`config.mk`:
```
export PLATFORM = asap7
export DESIGN_NAME = uart_tx_ctrl
export DESIGN_NICKNAME = d
export VERILOG_FILES = /design/src/rtl/uart_tx_ctrl.sv
export SDC_FILE = /design/constraint.sdc
export NUM_CORES = 1
export LEC_CHECK = 0
export BUFFER_PORTS_ARGS = -buffer_cell BUFx2_ASAP7_75t_R
export CAP_MARGIN = 40
export CORE_ASPECT_RATIO = 1.1
export CORE_UTILIZATION = 55
export CORNER = WC
export CTS_BUF_LIST = BUFx16f_ASAP7_75t_R
export DETAILED_ROUTE_END_ITERATION = 7
export MAX_ROUTING_LAYER = M5
export PLACE_DENSITY = 0.9
export SETUP_SLACK_MARGIN = 15.0
export SYNTH_ARGS = -nofsm -noshare
export SYNTH_HDL_FRONTEND = slang
export SYNTH_SLANG_ARGS = --single-unit
```
`constraint.sdc`:
```
# times in ps, capacitances in fF
create_clock -name apb_clk_in -period 590 [get_ports apb_clk_in]
set_input_delay 29.5 -clock apb_clk_in [delete_from_list [all_inputs] [get_ports apb_clk_in]]
set_output_delay 29.5 -clock apb_clk_in [all_outputs]
set_load 2 [all_outputs]
```
`src/rtl/uart_tx_ctrl.sv`:
```
// UART transmit sequencer: pops characters from the TX FIFO and serialises them as
// start/data/parity/stop bits, timing each bit with oversample ticks from bclk_in.
module uart_tx_ctrl #(
  parameter int OSR16 = 16,
  parameter int OSR13 = 13
) (
  input  logic       apb_clk_in,
  input  logic       apb_rstn_in,
  input  logic       bclk_in,
  input  logic       osm_in,
  input  logic       tx_en_in,
  input  logic [1:0] wls_in,
  input  logic       stb_in,
  input  logic       pen_in,
  input  logic       eps_in,
  input  logic       sp_in,
  input  logic       bc_in,
  input  logic       fifo_empty_in,
  input  logic [7:0] fifo_data_in,
  output logic       fifo_rd_out,
  output logic       uart_txd_out,
  output logic       busy_out,
  output logic       temt_out,
  output logic       char_done_out
);

  typedef enum logic [2:0] {
    IDLE   = 3'd0,
    START  = 3'd1,
    DATA   = 3'd2,
    PARITY = 3'd3,
    STOP   = 3'd4
  } state_t;

  localparam logic [4:0] LEN16  = 5'(OSR16);
  localparam logic [4:0] LEN13  = 5'(OSR13);
  // Second half of a 1.5-bit stop: 24 - 16 = 8 ticks, 20 - 13 = 7 ticks.
  localparam logic [4:0] HALF16 = 5'((OSR16 + 1) / 2);
  localparam logic [4:0] HALF13 = 5'((OSR13 + 1) / 2);

  state_t     state_r, state_n_s;
  logic [4:0] tick_cnt_r, tick_cnt_n_s;
  logic [2:0] bit_cnt_r, bit_cnt_n_s;
  logic       stop_seg_r, stop_seg_n_s;
  logic [7:0] shift_r, shift_n_s;
  logic       txd_r, txd_n_s;
  logic       busy_r;
  logic       done_r, done_n_s;
  logic [1:0] wls_r;
  logic       stb_r, pen_r, osm_r, par_r;
  logic       load_s, tick_end_s, last_bit_s;
  logic [4:0] seg_len_s;

  function automatic logic parity_bit(input logic [7:0] data, input logic [1:0] wls,
                                      input logic eps, input logic sp);
    logic [7:0] mask;
    logic       x;
    case (wls)
      2'b00:   mask = 8'h1F;
      2'b01:   mask = 8'h3F;
      2'b10:   mask = 8'h7F;
      default: mask = 8'hFF;
    endcase
    x = ^(data & mask);
    if (sp) begin
      parity_bit = ~eps;
    end else if (eps) begin
      parity_bit = x;
    end else begin
      parity_bit = ~x;
    end
  endfunction

  assign load_s     = apb_rstn_in && tx_en_in && !fifo_empty_in && (state_r == IDLE);
  assign tick_end_s = bclk_in && ((tick_cnt_r + 5'd1) == seg_len_s);
  assign last_bit_s = (bit_cnt_r == (3'd4 + {1'b0, wls_r}));

  // Length in ticks of the segment currently being timed.
  always_comb begin
    seg_len_s = osm_r ? LEN13 : LEN16;
    if ((state_r == STOP) && stop_seg_r && (wls_r == 2'b00)) begin
      seg_len_s = osm_r ? HALF13 : HALF16;
    end else begin
      seg_len_s = osm_r ? LEN13 : LEN16;
    end
  end

  // Next-state, counter and line-level decode.
  always_comb begin
    state_n_s    = state_r;
    tick_cnt_n_s = tick_cnt_r;
    bit_cnt_n_s  = bit_cnt_r;
    stop_seg_n_s = stop_seg_r;
    shift_n_s    = shift_r;
    done_n_s     = 1'b0;
    txd_n_s      = 1'b1;
    if (!tx_en_in) begin
      state_n_s    = IDLE;
      tick_cnt_n_s = 5'd0;
      bit_cnt_n_s  = 3'd0;
      stop_seg_n_s = 1'b0;
    end else begin
      case (state_r)
        IDLE: begin
          if (load_s) begin
            state_n_s    = START;
            tick_cnt_n_s = 5'd0;
            bit_cnt_n_s  = 3'd0;
            stop_seg_n_s = 1'b0;
            shift_n_s    = fifo_data_in;
          end else begin
            state_n_s = IDLE;
          end
        end
        START, PARITY: begin
          if (tick_end_s) begin
            tick_cnt_n_s = 5'd0;
            state_n_s    = (state_r == START) ? DATA : STOP;
          end else if (bclk_in) begin
            tick_cnt_n_s = tick_cnt_r + 5'd1;
          end else begin
            tick_cnt_n_s = tick_cnt_r;
          end
        end
        DATA: begin
          if (tick_end_s) begin
            tick_cnt_n_s = 5'd0;
            if (last_bit_s) begin
              state_n_s = pen_r ? PARITY : STOP;
            end else begin
              bit_cnt_n_s = bit_cnt_r + 3'd1;
              shift_n_s   = {1'b0, shift_r[7:1]};
            end
          end else if (bclk_in) begin
            tick_cnt_n_s = tick_cnt_r + 5'd1;
          end else begin
            tick_cnt_n_s = tick_cnt_r;
          end
        end
        STOP: begin
          if (tick_end_s) begin
            tick_cnt_n_s = 5'd0;
            if (stb_r && !stop_seg_r) begin
              stop_seg_n_s = 1'b1;
            end else begin
              stop_seg_n_s = 1'b0;
              state_n_s    = IDLE;
              done_n_s     = 1'b1;
            end
          end else if (bclk_in) begin
            tick_cnt_n_s = tick_cnt_r + 5'd1;
          end else begin
            tick_cnt_n_s = tick_cnt_r;
          end
        end
        default: begin
          state_n_s    = IDLE;
          tick_cnt_n_s = 5'd0;
        end
      endcase
    end
    // Line level follows the state being entered so txd and busy move together.
    case (state_n_s)
      START:   txd_n_s = 1'b0;
      DATA:    txd_n_s = shift_n_s[0];
      PARITY:  txd_n_s = par_r;
      default: txd_n_s = 1'b1;
    endcase
  end

  // Sequencer state, counters and registered outputs.
  always_ff @(posedge apb_clk_in or negedge apb_rstn_in) begin
    if (!apb_rstn_in) begin
      state_r    <= IDLE;
      tick_cnt_r <= 5'd0;
      bit_cnt_r  <= 3'd0;
      stop_seg_r <= 1'b0;
      shift_r    <= 8'h00;
      txd_r      <= 1'b1;
      busy_r     <= 1'b0;
      done_r     <= 1'b0;
    end else begin
      state_r    <= state_n_s;
      tick_cnt_r <= tick_cnt_n_s;
      bit_cnt_r  <= bit_cnt_n_s;
      stop_seg_r <= stop_seg_n_s;
      shift_r    <= shift_n_s;
      txd_r      <= txd_n_s;
      busy_r     <= (state_n_s != IDLE);
      done_r     <= done_n_s;
    end
  end

  // Frame format snapshot; parity is resolved at load so eps/sp need no shadow.
  always_ff @(posedge apb_clk_in or negedge apb_rstn_in) begin
    if (!apb_rstn_in) begin
      wls_r <= 2'b00;
      stb_r <= 1'b0;
      pen_r <= 1'b0;
      osm_r <= 1'b0;
      par_r <= 1'b0;
    end else if (load_s) begin
      wls_r <= wls_in;
      stb_r <= stb_in;
      pen_r <= pen_in;
      osm_r <= osm_in;
      par_r <= parity_bit(fifo_data_in, wls_in, eps_in, sp_in);
    end else begin
      wls_r <= wls_r;
      stb_r <= stb_r;
      pen_r <= pen_r;
      osm_r <= osm_r;
      par_r <= par_r;
    end
  end

  assign fifo_rd_out   = load_s;
  assign uart_txd_out  = txd_r & ~bc_in;
  assign busy_out      = busy_r;
  assign temt_out      = (state_r == IDLE) && fifo_empty_in;
  assign char_done_out = done_r;

endmodule

```
==> results.sh, run 1 <==
export IMPL_status="completed"
export IMPL_fin_skew_ps=2.669
export IMPL_ctsHoldBuffers=1
export IMPL_m3_length_um=308
export IMPL_startpoint="state_r[2]"
export IMPL_core_um2=48.81
export IMPL_rsz0062_at_grt="no"
export IMPL_dr_pass1_iters=4
export IMPL_num_rows=27
export IMPL_die_x_um=8.773
export IMPL_drive_gt1_share_pct=30.27
export IMPL_cts_made_buffers=5
export IMPL_wl_um=553
export IMPL_ioPinCount=26
export IMPL_ys_ff_latch=29
export IMPL_top_layer="M5"
export IMPL_hold_viol=0
export IMPL_grt_pass1_wl_um=902
export IMPL_fin_nets=281
export IMPL_clk_latency_ps=55
export IMPL_synth_area_per_cell_um2=0.1348
export IMPL_clk_pin_slew_ps=14
export IMPL_vias_per_cell=6.775
export IMPL_final_antenna_net_count=0
export IMPL_synth_warnings=1
export IMPL_nFillCells=241
export IMPL_cts_sinks=29
export IMPL_setup_viol=0
export IMPL_track_usage_pct=11.27
export IMPL_die_y_um=9.450
export IMPL_synth_cell_types=37
export IMPL_crit_chain="INVx1 -> OR3x1 -> OR4x1 -> AO21x1 -> XOR2x2 -> AND3x1"
export IMPL_drv_cap=0
export IMPL_htree_levels=2
export IMPL_startpoint_type="flop"
export IMPL_required_ps=611
export IMPL_hold_class="input port to asynchronous set/reset pin"
export IMPL_remaining_drc_errors=0
export IMPL_syn_instance_count=206
export IMPL_cellPowerDensity_mw_per_mm2=4251
export IMPL_dieArea_um2=82.90
export IMPL_slew_violations=0
export IMPL_overflow=0
export IMPL_max_clock_path_buffers=2
export IMPL_max_freq_ghz=2.075
export IMPL_netlist_area_um2=27.76
export IMPL_cp_max_fo=9
export IMPL_endpoint_kind="flop"
export IMPL_cts_resized=0
export IMPL_insertedDiodeCount=0
export IMPL_crit_type="flop to flop"
export IMPL_async_flop_share_pct=100.0
export IMPL_wl_m2_um=170
export IMPL_cts_setup_buffers=0
export IMPL_fin_crit_sh_pct=81.70
export IMPL_hpwl_um=416.9
export IMPL_yosys_most_used_dff="DFFASRHQNx1"
export IMPL_relSlewSlack_pct=48.32
export IMPL_ir_drop_mv=1.400
export IMPL_port_buffers=25
export IMPL_ys_seq_area_share_pct=39.60
export IMPL_wl_m4_um=54
export IMPL_grt_max_degree=23
export IMPL_postLayoutCellArea_um2=33.56
export IMPL_tns_ps=0
export IMPL_drtIter0Drc=47
export IMPL_worst_slew_pin_slew_ps=165.4
export IMPL_cts_root_buf="BUFx16f"
export IMPL_p_leak_nw=335.1
export IMPL_grt_pass1_vias=2023
export IMPL_cts_tree="built"
export IMPL_cp_data_arrival_time_ps=503
export IMPL_critPathMaxStageDelay_ps=133
export IMPL_r2r_start="state_r[2]"
export IMPL_routedWlPerCell_um=1.756
export IMPL_gp_congestion=0.5964
export IMPL_syn_to_final_growth_pct=20.90
export IMPL_fin_crit_ps=482.0
export IMPL_dr_total_vias=2134
export IMPL_dpl_instance_area_um2=31.71
export IMPL_crit_slowest_cell="DFFASRHQNx1"
export IMPL_initial_utilization_pct=56.87
-- report_power, final --
part           total (mW)  leakage [nW]  internal, mW  switching [mW]
clock              0.0673          37.5        0.0466          0.0206
combinational      0.0301           236        0.0147          0.0151
sequential         0.0453          61.1        0.0406         0.00463
total               0.143           335         0.102          0.0404
-- cell usage after synthesis, types with 4 or more instances --
cell type / count / area [µm²]
OA211x2: 6 / 0.6998
NOR2x1: 6 / 0.5249
NAND2x1: 10 / 0.8748
AO22x1: 7 / 0.9185
BUFx2: 6 / 0.4374
AND2x2: 10 / 0.8748
OAI21x1: 6 / 0.6998
AO21x1: 18 / 1.575
OA21x2: 12 / 1.225
OR4x1: 4 / 0.4082
OR3x1: 6 / 0.5249
INVx1: 31 / 1.356
AO32x1: 8 / 0.9331
DFFASRHQNx1: 29 / 10.99
AND3x1: 15 / 1.312
XOR2x2: 4 / 0.6415
-- final cells by class --
cell class,instances,area (µm²),area share (%)
Tap cell,54,1.575,4.692
Multi-Input combinational cell,136,14.55,43.35
Sequential cell,29,10.99,32.75
Inverter,31,1.356,4.040
Timing Repair Buffer,28,2.041,6.082
Clock buffer,5,1.604,4.778
Tie cell,29,1.268,3.779
Clock inverter,3,0.1750,0.5213
-- worst max-delay path, delay by kind of cell (launching register included) --
family / cells / cell delay (ps)
XOR/XNOR: 1 / 55
flip-flops: 1 / 133
AND/OR/NAND/NOR: 3 / 169
AO/OA/AOI/OAI: 1 / 48
buffers and inverters: 1 / 43
-- kinds of logic after synthesis --
kind of cell,after synthesis,share of synthesized area [%]
buffers and inverters,40,7.826
flip-flops,29,39.60
AND/OR/NAND/NOR,63,21.64
other,1,0.1576
AO/OA/AOI/OAI,64,25.42
XOR/XNOR,9,5.357
-- stage by stage --
step                hold WS, ps  power [mW]  instances  setup slack (ps)  utilization (%)
finish                    2.364      0.1427        315             108.0            68.76
global route              2.093      0.1466        315             101.1            68.76
CTS                       2.457      0.1427        315             113.2            68.76
detailed placement        37.99     0.07510        306             112.8            64.96
global placement          37.96     0.07437        306             127.2            64.96
floorplan                -13.34     0.06961        234             138.0                -
-- placed cells by master, fill, tap and decap left out, types with 2 or more instances in the layout --
cell / instances
AND2x2: 10
AND3x1: 15
AND4x1: 2
AO21x1: 18
AO22x1: 7
AO32x1: 8
AOI21x1: 2
BUFx16f: 5
BUFx2: 28
DFFASRHQNx1: 29
INVx1: 32
NAND2x1: 10
NOR2x1: 6
OA211x2: 6
OA21x2: 12
OAI21x1: 6
OR2x2: 2
OR3x1: 6
OR4x1: 4
TIEHIx1: 29
XNOR2x1: 3
XNOR2x2: 2
XOR2x2: 4
-- metal layers --
metal | vias up | global-route usage (%)
M7 | - | -
M6 | 0 | -
M5 | 0 | 2.889
M4 | 29 | 2.432
M3 | 168 | 20.20
M2 | 1144 | 16.06
M1 | 793 | -
-- flip-flops by register name, summed over array words and instances, names as in the netlist, 2 cells and up --
name / cells
wls_r: 2
bit_cnt_r: 3
shift_r: 8
state_r: 3
tick_cnt_r: 5
-- path summary, 6_finish.rpt --
path                           endpoint  slack (ps)  cells after the start
max                        bit_cnt_r[1]         108                      6
min                          shift_r[2]           2                      2
max reg2reg                bit_cnt_r[1]         108                      6
min reg2reg                  shift_r[7]         103                      2
max in group asynchronous         txd_r         422                      3
min in group apb_clk_in           osm_r           9                      2
(Power assumes the default switching activity.)
==> run 2, diff against run 1 <==
--- a/config.mk
+++ b/config.mk
@@ -8,7 +8,7 @@
 export BUFFER_PORTS_ARGS = -buffer_cell BUFx2_ASAP7_75t_R
 export CAP_MARGIN = 40
 export CORE_ASPECT_RATIO = 1.1
-export CORE_UTILIZATION = 55
+export CORE_UTILIZATION = 53
 export CORNER = WC
 export CTS_BUF_LIST = BUFx16f_ASAP7_75t_R
 export DETAILED_ROUTE_END_ITERATION = 7
==> constraint.sdc (replaced) <==
# times in ps, capacitances in fF
create_clock -name apb_clk_in -period 435 [get_ports apb_clk_in]
set_input_delay 21.75 -clock apb_clk_in [delete_from_list [all_inputs] [get_ports apb_clk_in]]
set_output_delay 21.75 -clock apb_clk_in [all_outputs]
set_load 2 [all_outputs]
==> run 2 against run 1 <==
The flow now finishes with violations (negative setup slack). Non-clock buffer count rose by 39. Cell count is 12% higher. Clock skew is 0.35 ps lower. Sequential share of layout area down 3.0 points. Clock-buffer cell count unchanged. Hold slack got worse by 1.4 ps. Fmax rose by 9.3%. Combinational power rose by 57%.
==> results.sh, run 2 (same netlist as run 1, synthesis figures left out) <==
export IMPL_rsz0062_at_grt="yes"
export IMPL_top_regs="shift_r (8), tick_cnt_r (5)"
export IMPL_cts_root_buf="BUFx16f"
export IMPL_wl_um=592
export IMPL_syn_to_final_growth_pct=33.25
export IMPL_die_x_um=8.900
export IMPL_htree_levels=2
export IMPL_fin_crit_ps=441.1
export IMPL_track_usage_pct=11.92
export IMPL_drive_gt1_share_pct=41.33
export IMPL_final_common_cell="BUFx2"
export IMPL_cts_made_buffers=5
export IMPL_dieArea_um2=85.35
export IMPL_initial_utilization_pct=55.53
export IMPL_drv_cap=0
export IMPL_cts_tree="built"
export IMPL_ir_drop_mv=1.962
export IMPL_ff2ff_setup_slack_ps=-6
export IMPL_hold_viol=0
export IMPL_gp_congestion=0.5620
export IMPL_cp_data_arrival_time_ps=461
export IMPL_endpoint_kind="flop"
export IMPL_relSlewSlack_pct=54.99
export IMPL_required_ps=455
export IMPL_dr_pass1_iters=5
export IMPL_remaining_drc_errors=0
export IMPL_hold_class="input port to flop"
export IMPL_drtIter0Drc=35
export IMPL_routedWlPerCell_um=1.672
export IMPL_final_antenna_net_count=0
export IMPL_die_y_um=9.590
export IMPL_dr_total_vias=2265
export IMPL_final_cell_mix="BUFx2 (57), INVx1 (30), DFFASRHQNx1 (29), TIEHIx1 (29), AO21x1 (17)"
export IMPL_dpl_instance_area_um2=33.91
export IMPL_worst_slew_pin_slew_ps=144.0
export IMPL_max_freq_ghz=2.267
export IMPL_cellPowerDensity_mw_per_mm2=5298
export IMPL_setup_viol=4
export IMPL_grt_pass1_vias=2214
export IMPL_grt_pass1_wl_um=976
export IMPL_p_leak_nw=412.8
export IMPL_clk_latency_ps=54
export IMPL_critPathMaxStageDelay_ps=106
export IMPL_fin_ws_ps=-6.059
export IMPL_vias_per_cell=6.398
export IMPL_startpoint_type="flop"
export IMPL_cp_max_fo=4
export IMPL_fin_skew_ps=2.319
export IMPL_cts_sinks=29
export IMPL_startpoint="tick_cnt_r[1]"
export IMPL_finalPower_mw=0.1960
export IMPL_clk_pin_slew_ps=13
export IMPL_post_place_ws_ps=-6.822
export IMPL_violations="negative setup slack"
export IMPL_worst_path_most_repeated_cell="OAI21x1"
export IMPL_regMostFlops="shift_r"
export IMPL_core_um2=49.99
export IMPL_fin_nets=321
export IMPL_port_buffers=25
export IMPL_ioPinCount=26
export IMPL_nFillCells=255
export IMPL_insertedDiodeCount=0
export IMPL_overflow=0
export IMPL_num_rows=27
export IMPL_crit_type="flop to flop"
export IMPL_grt_max_degree=22
export IMPL_hpwl_um=441.1
export IMPL_status="complete, but fails checks"
export IMPL_largest_reg_flops=8
export IMPL_postLayoutCellArea_um2=36.99
export IMPL_slew_violations=0
export IMPL_crit_chain="OAI21x1 -> AND4x2 -> OAI21x1 -> BUFx2 -> BUFx2 -> OA21x2 -> OR2x2 -> AND3x1 -> OAI21x1"
export IMPL_tns_ps=-13.98
export IMPL_crit_slowest_cell="DFFASRHQNx1"
export IMPL_r2r_start="tick_cnt_r[1]"
export IMPL_min_from="osm_in"
export IMPL_fin_crit_sh_pct=101.4
export IMPL_max_clock_path_buffers=2
[run 2: cell type report]
type	count	area (µm²)	area share, %
clock buffers	5	1.604	4.336
clock inverters	2	0.1021	0.2759
inverters	31	1.385	3.745
multi-input cells	137	14.89	40.24
flip-flops and latches	29	10.99	29.72
well taps	54	1.575	4.257
tie cells	29	1.268	3.429
repair buffers	67	5.176	13.99
[run 2: worst paths after layout]
check | to | cells after the start
worst max register to register | txd_r | 9
worst min-delay path | osm_r | 2
worst min register to register | shift_r[7] | 2
max in group asynchronous | txd_r | 3
worst max-delay path | txd_r | 9
min in group asynchronous | shift_r[6] | 3
[run 2: routing by layer]
layer  routed length [µm]  up-vias  global-route usage (%)
M7                      0        -                       -
M6                      0        0                       -
M5                     18        0                   2.534
M4                     56       25                   2.741
M3                    334      143                   21.57
M2                    183     1222                   17.11
M1                      -      875                       -
[run 2: stage by stage]
step	hold WS (ps)	util (%)	std cells
after floorplan	-21.09	-	234
after global placement	30.78	67.83	331
after detailed placement	30.58	67.83	331
after CTS	0.6225	72.88	347
after global routing	0.8468	73.99	354
final	1.012	73.99	354
[run 2: repair_timing]
action	CTS	global route
pin swaps	11	13
setup buffers	6	7
endpoints found under the hold margin	8	0
gates cloned	1	0
setup endpoints to repair	15	20
gates resized for setup	7	2
hold buffers	2	0
[run 2: critical path: cells and delay by family (launching register included)]
kind	cells	cell delay, ps
simple gates	3	129
compound gates	4	108
buf+inv	2	62
flops	1	106
[run 2: power by group]
part           total (mW)  internal, mW  switching (mW)
Clock              0.0890        0.0625          0.0265
Sequential         0.0598        0.0551         0.00465
Combinational      0.0472        0.0235          0.0234
==> run 3, diff against run 2 <==
--- a/config.mk
+++ b/config.mk
@@ -8,12 +8,12 @@
 export BUFFER_PORTS_ARGS = -buffer_cell BUFx2_ASAP7_75t_R
 export CAP_MARGIN = 40
 export CORE_ASPECT_RATIO = 1.1
-export CORE_UTILIZATION = 53
+export CORE_UTILIZATION = 40
 export CORNER = WC
 export CTS_BUF_LIST = BUFx16f_ASAP7_75t_R
 export DETAILED_ROUTE_END_ITERATION = 7
 export MAX_ROUTING_LAYER = M5
-export PLACE_DENSITY = 0.9
+export PLACE_DENSITY = 0.74
 export SETUP_SLACK_MARGIN = 15.0
 export SYNTH_ARGS = -nofsm -noshare
 export SYNTH_HDL_FRONTEND = slang
==> run 3 against run 2 <==
The run still ends with negative setup slack unresolved. Clock skew rose by 0.94 ps. Non-clock buffer count is 1 higher. First-iteration DRC count up 54%. Cell area is 1.9% higher. Clock-buffer cell count unchanged. Combinational power is 2% higher. Hold slack gained 2.7 ps. Sequential share of layout area is 0.55 points lower. Highest routed layer unchanged.
==> results.sh, run 3 (same netlist as run 1, synthesis figures left out) <==
export IMPL_wl_um=588
export IMPL_fin_ws_ps=-11.47
export IMPL_clock_power_share_pct=46.2
export IMPL_rsz0062_at_grt="yes"
export IMPL_die_y_um=10.74
export IMPL_top_regs="shift_r (8), tick_cnt_r (5)"
export IMPL_vias_per_cell=6.156
export IMPL_clk_pin_slew_ps=14
export IMPL_whs_endpoint="pen_r"
export IMPL_cp_max_fo=5
export IMPL_violations="negative setup slack"
export IMPL_gp_congestion=0.5918
export IMPL_required_ps=457
export IMPL_die_x_um=9.943
export IMPL_dr_pass1_iters=4
export IMPL_slew_violations=0
export IMPL_min_from="pen_in"
export IMPL_relSlewSlack_pct=40.87
export IMPL_port_buffers=25
export IMPL_swShare_pct=28.31
export IMPL_grt_max_degree=28
export IMPL_tns_ps=-20.34
export IMPL_core_um2=68.12
export IMPL_r2r_start="state_r[2]"
export IMPL_cts_made_buffers=5
export IMPL_hpwl_um=436.7
export IMPL_drtIter0Drc=54
export IMPL_startpoint_type="flop"
export IMPL_grt_pass1_vias=2187
export IMPL_drive_gt1_share_pct=43.38
export IMPL_r2r_end="bit_cnt_r[2]"
export IMPL_max_freq_ghz=2.240
export IMPL_fin_skew_ps=3.261
export IMPL_critPathMaxStageDelay_ps=118
export IMPL_worst_slew_pin_slew_ps=189.2
export IMPL_regMostFlops="shift_r"
export IMPL_status="complete, but fails checks"
export IMPL_num_rows=32
export IMPL_nFillCells=404
export IMPL_pwr_share_comb_pct=24.0
export IMPL_max_clock_path_buffers=2
export IMPL_cp_data_arrival_time_ps=468
export IMPL_dieArea_um2=106.8
export IMPL_routedWlPerCell_um=1.607
export IMPL_internal_power_mw=0.1432
export IMPL_final_common_cell="BUFx2"
export IMPL_final_cell_mix="BUFx2 (53), DFFASRHQNx1 (29), TIEHIx1 (29), INVx1 (27), AO21x1 (17)"
export IMPL_fin_crit_ps=446.5
export IMPL_crit_chain="NOR2x2 -> NAND3x1 -> OA21x2 -> OR4x1 -> AO21x1 -> BUFx3 -> OAI21x1 -> AND3x1"
export IMPL_insertedDiodeCount=0
export IMPL_syn_to_final_growth_pct=35.77
export IMPL_clk_latency_ps=55
export IMPL_fin_crit_sh_pct=102.6
export IMPL_crit_type="flop to flop"
export IMPL_initial_utilization_pct=40.75
export IMPL_ir_drop_mv=2.582
export IMPL_overflow=0
export IMPL_setup_viol=3
export IMPL_ff2ff_setup_slack_ps=-11
export IMPL_reg2reg_depth=8
export IMPL_drv_cap=0
export IMPL_track_usage_pct=9.303
export IMPL_remaining_drc_errors=0
export IMPL_fin_nets=322
export IMPL_grt_pass1_wl_um=965
export IMPL_cts_tree="built"
export IMPL_hold_viol=0
export IMPL_crit_slowest_cell="DFFASRHQNx1"
export IMPL_hold_depth=2
export IMPL_endpoint_kind="flop"
export IMPL_switchingPower_mw=0.05671
export IMPL_dr_total_vias=2253
export IMPL_cpLargestDelayFamily="simple AND/OR/NAND/NOR gates"
export IMPL_post_place_ws_ps=-13.48
export IMPL_final_core_util_pct=55.33
export IMPL_hold_class="input port to flop"
export IMPL_htree_levels=2
export IMPL_cts_sinks=29
export IMPL_p_seq_share_pct=29.9
export IMPL_final_antenna_net_count=0
export IMPL_cts_root_buf="BUFx16f"
export IMPL_cellPowerDensity_mw_per_mm2=5316
export IMPL_p_leak_nw=419.5
export IMPL_largest_reg_flops=8
export IMPL_path_buf_inv=1
export IMPL_ioPinCount=26
==> run 3: worst max path at each step <==
| stage | depth (start not counted) | start | to | slack, ps |
|---|---|---|---|---|
| 6_report | 8 | state_r[2] | bit_cnt_r[2] | -11 |
| 3_3_place_gp | 8 | tick_cnt_r[1] | bit_cnt_r[2] | -4 |
| 2_1_floorplan | 7 | state_r[0] | bit_cnt_r[1] | -14 |
| 4_1_cts | 8 | state_r[2] | bit_cnt_r[2] | -7 |
| 5_1_grt | 8 | state_r[0] | bit_cnt_r[2] | -19 |
| 3_5_place_dp | 8 | tick_cnt_r[1] | bit_cnt_r[2] | -13 |
==> run 3: area by class of cell <==
type                       instances  area [µm²]  area share (%)
clock inverter                     3      0.2041          0.5416
inverter                          31       1.429           3.791
tap                               64       1.866           4.952
tie                               29       1.268           3.366
sequential                        29       10.99           29.17
multi-input combinational        137       15.06           39.96
timing repair buffer              68       5.263           13.97
clock buffer                       5       1.604           4.255
==> run 3: power groups by stage <==
stage	Clock, mW	Sequential [mW]	Combinational [mW]
2_1_floorplan	0	0.0609	0.0336
3_3_place_gp	0	0.0603	0.0453
3_5_place_dp	0	0.0603	0.0458
4_1_cts	0.0933	0.0598	0.0468
5_1_grt	0.0955	0.0602	0.0507
6_report	0.0925	0.0598	0.0480
==> run 3: timing repair <==
| item | CTS | global route |
|---|---|---|
| hold buffers | 3 | 0 |
| cloned | 1 | 0 |
| setup endpoints to repair | 21 | 23 |
| pin swaps | 7 | 13 |
| resized for setup | 6 | 13 |
| endpoints found under the hold margin | 3 | 0 |
| setup buffers | 2 | 4 |
==> run 3: layer usage <==
| metal | vias up | share of wire, % | GRT usage (%) | routed length, µm |
|---|---|---|---|---|
| M6 | 0 | 0 | - | 0 |
| M7 | - | 0 | - | 0 |
| M2 | 1249 | 35 | 14.33 | 208 |
| M5 | 0 | 3.4 | 2.600 | 20 |
| M3 | 100 | 55 | 15.96 | 323 |
| M4 | 26 | 6.0 | 1.602 | 35 |
| M1 | 878 | - | - | - |
==> run 3: stage by stage <==
step           hold slack [ps]  power (mW)  instance area (µm²)  std cells
3_5_place_dp             20.11      0.1061                34.67        348
5_1_grt                  3.121      0.2063                37.69        366
6_report                 3.681      0.2003                37.69        366
2_1_floorplan           -21.09     0.09445                29.17        234
3_3_place_gp             20.04      0.1055                34.67        348
4_1_cts                  3.195      0.1999                37.06        362
